<file path="src/rtl/odo_work_rx.sv">
// Framed byte receiver for miner work: A5 sync, 108 payload bytes, CRC-12 (0x80F),
// atomic header/target commit. Optional idle abandon via ODO_RX_TIMEOUT_EN.
module odo_work_rx #(
  parameter int TIMEOUT_CYCLES = 1000000
) (
  input  logic         clk,
  input  logic         rst,
  input  logic [7:0]   in_data,
  input  logic         in_valid,
  output logic         in_ready,
  output logic [607:0] header,
  output logic [255:0] target,
  output logic         work_valid,
  output logic         crc_err,
  output logic         timeout,
  output logic [7:0]   err_count
);

  typedef enum logic [2:0] {HUNT, PAYLOAD, CRC_HI, CRC_LO, COMMIT} state_e;

  localparam logic [7:0] SYNC = 8'hA5;

  state_e         state_q;
  logic [6:0]     cnt_q;
  logic [11:0]    crc_q;
  logic [15:0]    rxcrc_q;
  logic [863:0]   stage_q;
  logic [607:0]   header_q;
  logic [255:0]   target_q;
  logic           work_valid_q, crc_err_q;
  logic [7:0]     err_q;
  logic           accept;

  // MSB-first, unreflected CRC-12 step over one byte
  function automatic logic [11:0] crc12_byte(input logic [11:0] c, input logic [7:0] b);
    logic [11:0] r;
    logic        fb;
    r = c;
    for (int i = 7; i >= 0; i--) begin
      fb = r[11] ^ b[i];
      r  = {r[10:0], 1'b0} ^ (fb ? 12'h80F : 12'h000);
    end
    return r;
  endfunction

  assign in_ready   = (state_q != COMMIT);
  assign accept     = in_valid && in_ready;
  assign header     = header_q;
  assign target     = target_q;
  assign work_valid = work_valid_q;
  assign crc_err    = crc_err_q;
  assign err_count  = err_q;

`ifdef ODO_RX_TIMEOUT_EN
  localparam int IW = $clog2(TIMEOUT_CYCLES + 1);
  logic [IW-1:0] idle_q;
  logic          timeout_q;
  assign timeout = timeout_q;
`else
  // No idle tracking without the feature; the parameter is inert here.
  assign timeout = 1'b0 & (TIMEOUT_CYCLES == 0);
`endif

  always_ff @(posedge clk) begin
    if (rst) begin
      state_q      <= HUNT;
      cnt_q        <= '0;
      crc_q        <= '0;
      rxcrc_q      <= '0;
      stage_q      <= '0;
      header_q     <= '0;
      target_q     <= '0;
      work_valid_q <= 1'b0;
      crc_err_q    <= 1'b0;
      err_q        <= '0;
`ifdef ODO_RX_TIMEOUT_EN
      idle_q       <= '0;
      timeout_q    <= 1'b0;
`endif
    end else begin
      work_valid_q <= 1'b0;
      crc_err_q    <= 1'b0;
      case (state_q)
        HUNT: if (accept && in_data == SYNC) begin
          state_q <= PAYLOAD;
          cnt_q   <= '0;
          crc_q   <= '0;
        end
        PAYLOAD: if (accept) begin
          stage_q[int'(cnt_q)*8 +: 8] <= in_data;
          crc_q <= crc12_byte(crc_q, in_data);
          if (cnt_q == 7'd107) state_q <= CRC_HI;
          else                 cnt_q   <= cnt_q + 7'd1;
        end
        CRC_HI: if (accept) begin
          rxcrc_q[15:8] <= in_data;
          state_q       <= CRC_LO;
        end
        CRC_LO: if (accept) begin
          rxcrc_q[7:0] <= in_data;
          state_q      <= COMMIT;
        end
        COMMIT: begin
          // Upper nibble of CRC_HI must be zero, so compare all 16 bits
          if (rxcrc_q == {4'h0, crc_q}) begin
            header_q     <= stage_q[607:0];
            target_q     <= stage_q[863:608];
            work_valid_q <= 1'b1;
          end else begin
            crc_err_q <= 1'b1;
            if (err_q != 8'hFF) err_q <= err_q + 8'd1;
          end
          state_q <= HUNT;
        end
        default: state_q <= HUNT;
      endcase
`ifdef ODO_RX_TIMEOUT_EN
      timeout_q <= 1'b0;
      if (state_q == PAYLOAD || state_q == CRC_HI || state_q == CRC_LO) begin
        if (accept) begin
          idle_q <= '0;
        end else if (idle_q == IW'(TIMEOUT_CYCLES - 1)) begin
          idle_q    <= '0;
          state_q   <= HUNT;
          timeout_q <= 1'b1;
          if (err_q != 8'hFF) err_q <= err_q + 8'd1;
        end else begin
          idle_q <= idle_q + 1'b1;
        end
      end else begin
        idle_q <= '0;
      end
`endif
    end
  end

endmodule

</file>
<file path="config.mk">
export PLATFORM = asap7
export DESIGN_NAME = odo_work_rx
export DESIGN_NICKNAME = d
export VERILOG_FILES = /design/src/rtl/odo_work_rx.sv
export SDC_FILE = /design/constraint.sdc
export NUM_CORES = 2
export LEC_CHECK = 0
export ABC_AREA = 1
export BUFFER_PORTS_ARGS = -buffer_cell BUFx2_ASAP7_75t_R
export CORE_MARGIN = 1
export CORE_UTILIZATION = 35
export CORNER = BC
export CTS_BUF_LIST = BUFx4_ASAP7_75t_R BUFx8_ASAP7_75t_R
export DETAILED_ROUTE_END_ITERATION = 10
export PLACE_DENSITY_LB_ADDON = 0.15
export SLEW_MARGIN = 20
export SYNTH_ARGS = -nofsm -noshare
export SYNTH_HDL_FRONTEND = slang
export SYNTH_SLANG_ARGS = --single-unit
</file>
<file path="constraint.sdc">
# times in ps, capacitances in fF
create_clock -name clk -period 430 [get_ports clk]
set_input_delay 64.5 -clock clk [delete_from_list [all_inputs] [get_ports clk]]
set_output_delay 64.5 -clock clk [all_outputs]
set_load 5 [all_outputs]
</file>
Word-level counts from Yosys, hierarchy flattened

Cells that the tools add are included.

Input bits: 11
Bits in registers: 1776

Eq/ne operators: 15
Reductions and logical operators: 13
Bitwise logic cells: 18
$add $sub $neg: 3
Muxes and demuxes: 24
Shift operators: 2

Operators by type and width:

| kind                       | count |
|---|---|
| $bwmux W864                | 1 |
| $shift A8 B33 Y864 const A | 1 |
| $shiftx A8 B33 Y864        | 1 |
| $mux W12                   | 10 |
| $xor A12 B12 Y12           | 8 |
| $neg A10 Y33               | 1 |
| $pmux W12 S2               | 1 |
| $mux W7                    | 3 |
| $eq A16 B12 Y1             | 1 |
| $mux W3                    | 5 |
| $pmux W7 S2                | 1 |
| $ne A2 B2 Y1 const B       | 6 |
| $pmux W3 S4                | 1 |
| $add A8 B1 Y8 const B      | 1 |
| $eq A8 B8 Y1 const B       | 1 |
| $ne A8 B8 Y1 const B       | 1 |
| $reduce_and A2 Y1          | 4 |
| $xor A1 B1 Y1              | 8 |
| $add A7 B1 Y7 const B      | 1 |
| $eq A7 B7 Y1 const B       | 1 |
| $eq A3 B2 Y1 const B       | 2 |
| $reduce_and A3 Y1          | 2 |
| $reduce_and A5 Y1          | 1 |
| $reduce_and A4 Y1          | 1 |
| other kinds (9)            | 12 |

Logic depth before layout (Yosys ltp)

Depth in word-level cells: 26
Gate-level depth with buffers: 14

Worst setup path before layout

Ideal clock, no wire load.

Kind: reg-to-reg
Start: register state_q[0]
End: register stage_q[729]
Required time: 414.9 ps
Data arrival time: 284.9 ps
Path slack: 130.0 ps
Stages on the path, launching flop included: 12
Library setup time: 15.1 ps
Period minus slack after synthesis: 300.0 ps
Path through: DFFHQNx1 > INVx1 > AND3x1 > BUFx3 > NAND2x1 > INVx2 > NAND2x2 > INVx1 > BUFx3 > NAND2x1 > BUFx2 > OA21x2

Word-level cells in the longest chain between the ends: 3

Ends and longest elaborated chain:

| what                                   | RTL line | text |
|---|---|---|
| start: declaration                     | 23       | `state_e state_q;` |
| start signal: assignment               | 66       | `state_q <= HUNT;` |
| start signal: assignment               | 85       | `state_q <= PAYLOAD;` |
| start signal: assignment               | 92       | `if (cnt_q == 7'd107) state_q <= CRC_HI;` |
| $ne A3 B3 Y1                           | 46       | `assign in_ready = (state_q != COMMIT);` |
| $logic_and A1 B1 Y1                    | 47       | `assign accept = in_valid && in_ready;` |
| $reduce_and A2 Y1 (no source line) (*) | n/a      |  |
| end signal: indexed assignment         | 90       | `stage_q[int'(cnt_q)*8 +: 8] <= in_data;` |
| end: declaration                       | 27       | `logic [863:0] stage_q;` |

Every way passes the cells marked *; elsewhere a longest branch is shown, timed or not.
A chain may end at the register's enable or synchronous reset.

Worst setup path after layout

Start: register cnt_q[4]
End: register stage_q[573]

Word-level cells in the longest chain between the ends: 3

Ends and longest elaborated chain:

| what                                                      | RTL line | text |
|---|---|---|
| start: declaration                                        | 24       | `logic [6:0] cnt_q;` |
| start signal: assignment                                  | 93       | `else cnt_q <= cnt_q + 7'd1;` |
| $neg A10 Y33 (*)                                          | 90       |  |
| $shiftx A8 B33 Y864 or $shift A8 B33 Y864 (tied branches) | 90       |  |
| $bwmux W864 (*)                                           | 90       |  |

Marks and branches as above.

==> results.md <==
- Status: finished clean
- Num rows: 215
- Starting Density: 0.352
- Yosys warns: 1
- Share of cells above drive strength 1: 0.212
- Die Area: 3650 um^2
- Worst path cell trace: BUFx3 > NAND2x1 > NAND2x1 > NOR2x1 > NAND2x1 > NOR2x1 > AOI21x1 > OA21x2
- Hold violation count in the final report: 0
- Slew HR: 0.202
- Final worst-path cycle share: 0.950
- Final setup violation count: 0
- Net Count, Synth: between 9000 and 10000
- Max frequency: between 2000 and 2500 MHz
- Worst path buffer plus inverter count: 1
- Cell Int Power: between 9 and 10 mW
- Post-route DRC: 0
- GP Congestion: about 0.62
- Unique masters post-synth: 38
- Drt via density: between 8 and 9
- WL per Instance: between 3 and 4 um
- Via Count: about 90000
- Sw frac: 0.250
- Startpoint types: flop
- Comb power frac: 0.078
- Die Ht: roughly 60 um
- Final Core Density: 0.387
- # H-tree levels: 4
- Commonest non-fill, non-tap cell in the layout: DFFHQNx1
- TritonCTS buffer count: around 220
- HP Class: in2reg
- CTS Buffer Depth: 4
- Synthesized flop and latch total: around 1800
- Slowest cell on crit path: NOR2x1
- Unrepaired setup endpoints after global routing: no
- Clk Latency, worst-skew pair: around 100 ps
- Type of the worst setup path: reg2reg
- Final max-slew violation count: 0
- GR Overflow Total: 0
- CTS tree: built
- Req. time, crit path: between 500 and 600 ps
- Nets: 10062
- Synth Flop Type: DFFHQNx1
- Placed Cells incl. Taps: 10462
- Measured slew at the worst slew-check pin: 255 ps
- First-pass GRT wire length: between 50000 and 60000 um
- Worst-path fanout max: 46
- P&R area growth vs syn: 9.89%
- Non-filler instance count after layout: around 11000
- Total I/O pin count: between 800 and 900
- Routed wl M3: between 15000 and 20000 um
- IO Port Bufs: slightly below 900
- Arr. time, crit path: between 500 and 600 ps
- # clock sinks: between 1500 and 2000
- CP peak stage delay: ~66 ps
- Core area: between 3000 and 4000 um^2
- CTS root buffer: BUFx8
- Reg power frac: 0.480
- Largest net degree at the start of global routing: around 160
- Mapped Avg Cell Area: approximately 0.13 um^2
- CP endpoint kind: flop
- Leading cell types in the layout, fill and taps excluded: 1776 x DFFHQNx1, 1603 x NAND2x1, 1434 x INVx1
- Max IR drop VDD: around 3400 uV
- Post-Route WL: between 40000 and 50000 um
- Clock-pin slew on the worst setup and hold paths: 12 ps
- Clk pwr share: 0.441
- Synth async-reset ratio: 0
- Register area share after synthesis: 0.434
- Post-Synthesis Cells: 9406
- M4 Routed Length: approximately 5000 um
- Delay-heaviest family, CP: simple AND/OR/NAND/NOR gates
- Diodes inserted: 0
- P_sw: between 3 and 4 mW
- M2 wire length: around 17000 um
- Post-route ant nets: 0
- Final min period: 409 ps
- Post-DP HPWL: roughly 32000 um
- Die Width: 60.4 um
- Initial DRC count: between 1500 and 2000
- Worst clock skew: between 8 and 9 ps
- Fillers: 17027
- Pwr/cell area: about 9900 nW/um^2
- Static leakage: 831 nW
- Length of the first detailed-routing pass in iterations: 5
- Vias in the first global route: 74712
- Mapped Area: about 1200 um^2
- Max cap viols: 0
- Setup_tns: 0 ps
- Most frequent CP cell: NAND2x1
- GRT Overall Usage: 0.137
-- power by group through the flow --
stage	registers (mW)	clock network (mW)	logic [mW]
6_report	6.25	5.74	1.02
3_3_place_gp	6.45	0	0.939
5_1_grt	6.25	6.00	1.04
3_5_place_dp	6.45	0	0.942
4_1_cts	6.25	5.78	0.945
2_1_floorplan	6.45	0	0.819
-- stage by stage --
stage          worst slack [ps]  hold slack, ps  power (mW)  area [um^2]
3_3_place_gp               34.3            35.7        7.39         1250
3_5_place_dp               27.2            36.0        7.39         1250
2_1_floorplan               130            34.9        7.27         1190
5_1_grt                    13.6            7.50        13.3         1310
6_report                   21.4            18.1        13.0         1310
4_1_cts                   0.562           0.763        13.0         1310
-- cell usage after synthesis (39+ instances only) --
library cell | count | area, um^2
OR4x1 | 541 | 55.2
OAI21x1 | 297 | 34.6
DFFHQNx1 | 1776 | 518
AO21x1 | 202 | 17.7
AND3x1 | 128 | 11.2
AOI211x1 | 106 | 18.5
NOR2x1 | 532 | 46.5
OA211x2 | 39 | 4.55
NAND2x1 | 1606 | 140
OA21x2 | 335 | 34.2
BUFx2 | 653 | 47.6
INVx1 | 1437 | 62.9
AND2x2 | 196 | 17.1
AOI21x1 | 1327 | 155
-- kinds of logic (layout without fill, tap and decap cells) --
family          Yosys count  after routing  synth area share
compound gates         2316           2316             0.223
xor+xnor                 45             45           0.00605
buf+inv                2141           2948            0.0965
flops                  1776           1776             0.434
other cells               1              1         0.0000367
simple gates           3127           3127             0.240
-- repair_timing --
item                                    4_1_cts  5_1_grt
endpoints found under the hold margin        29        0
setup buffers                                 0        0
endpoints found under the setup margin        0        1
hold buffers                                  7        0
gates resized for setup                       0        6
-- final timing paths --
check | slack (ps) | startpoint | cells past startpoint | to
worst max-delay path | 21 | cnt_q[4]$_SDFFE_PP0P_ | 8 | stage_q[573]$_SDFFE_PP0P_
worst max register to register | 21 | cnt_q[4]$_SDFFE_PP0P_ | 8 | stage_q[573]$_SDFFE_PP0P_
worst min register to register | 36 | stage_q[579]$_SDFFE_PP0P_ | 1 | stage_q[579]$_SDFFE_PP0P_
worst min-delay path | 18 | in_data[5] | 2 | rxcrc_q[13]$_SDFFE_PP0P_
-- state kept, by name, indices dropped and copies added (netlist names) --
name and count:
crc_err 1, header 608, crc_q 12, cnt_q 7, target 256, work_valid 1, rxcrc_q 16, err_count 8
state_q 3, stage_q 864
-- worst register-to-register path: cells and delay by family (launching register included) --
family                 cells  stage delay [ps]
DFF                        1               42
AOI/OAI and AO/OA          2               41
and+or+nand+nor            5              270
buffers and inverters      1               46
-- area by class of cell --
| class | count | area [um^2] | share of cell area |
|---|---|---|---|
| clock inverters | 36 | 3.22 | 0.00246 |
| inverters | 1445 | 63.4 | 0.0484 |
| repair buffers | 1123 | 92.1 | 0.0702 |
| flip-flops and latches | 1776 | 518 | 0.395 |
| multi-input cells | 5488 | 560 | 0.427 |
| well taps | 647 | 18.9 | 0.0144 |
| clock buffers | 344 | 55.4 | 0.0422 |
| tie cells | 1 | 0.0437 | 0.0000334 |
-- metal layers --
layer,vias up,GRT usage,part of all wire
M7,-,0.000590,0.00060
M6,8,0,0.00051
M5,15,0.0301,0.038
M4,1056,0.0593,0.12
M3,5543,0.261,0.45
M2,50256,0.320,0.39
M1,31364,-,-
No activity file was read; power rests on OpenSTA's default activity.
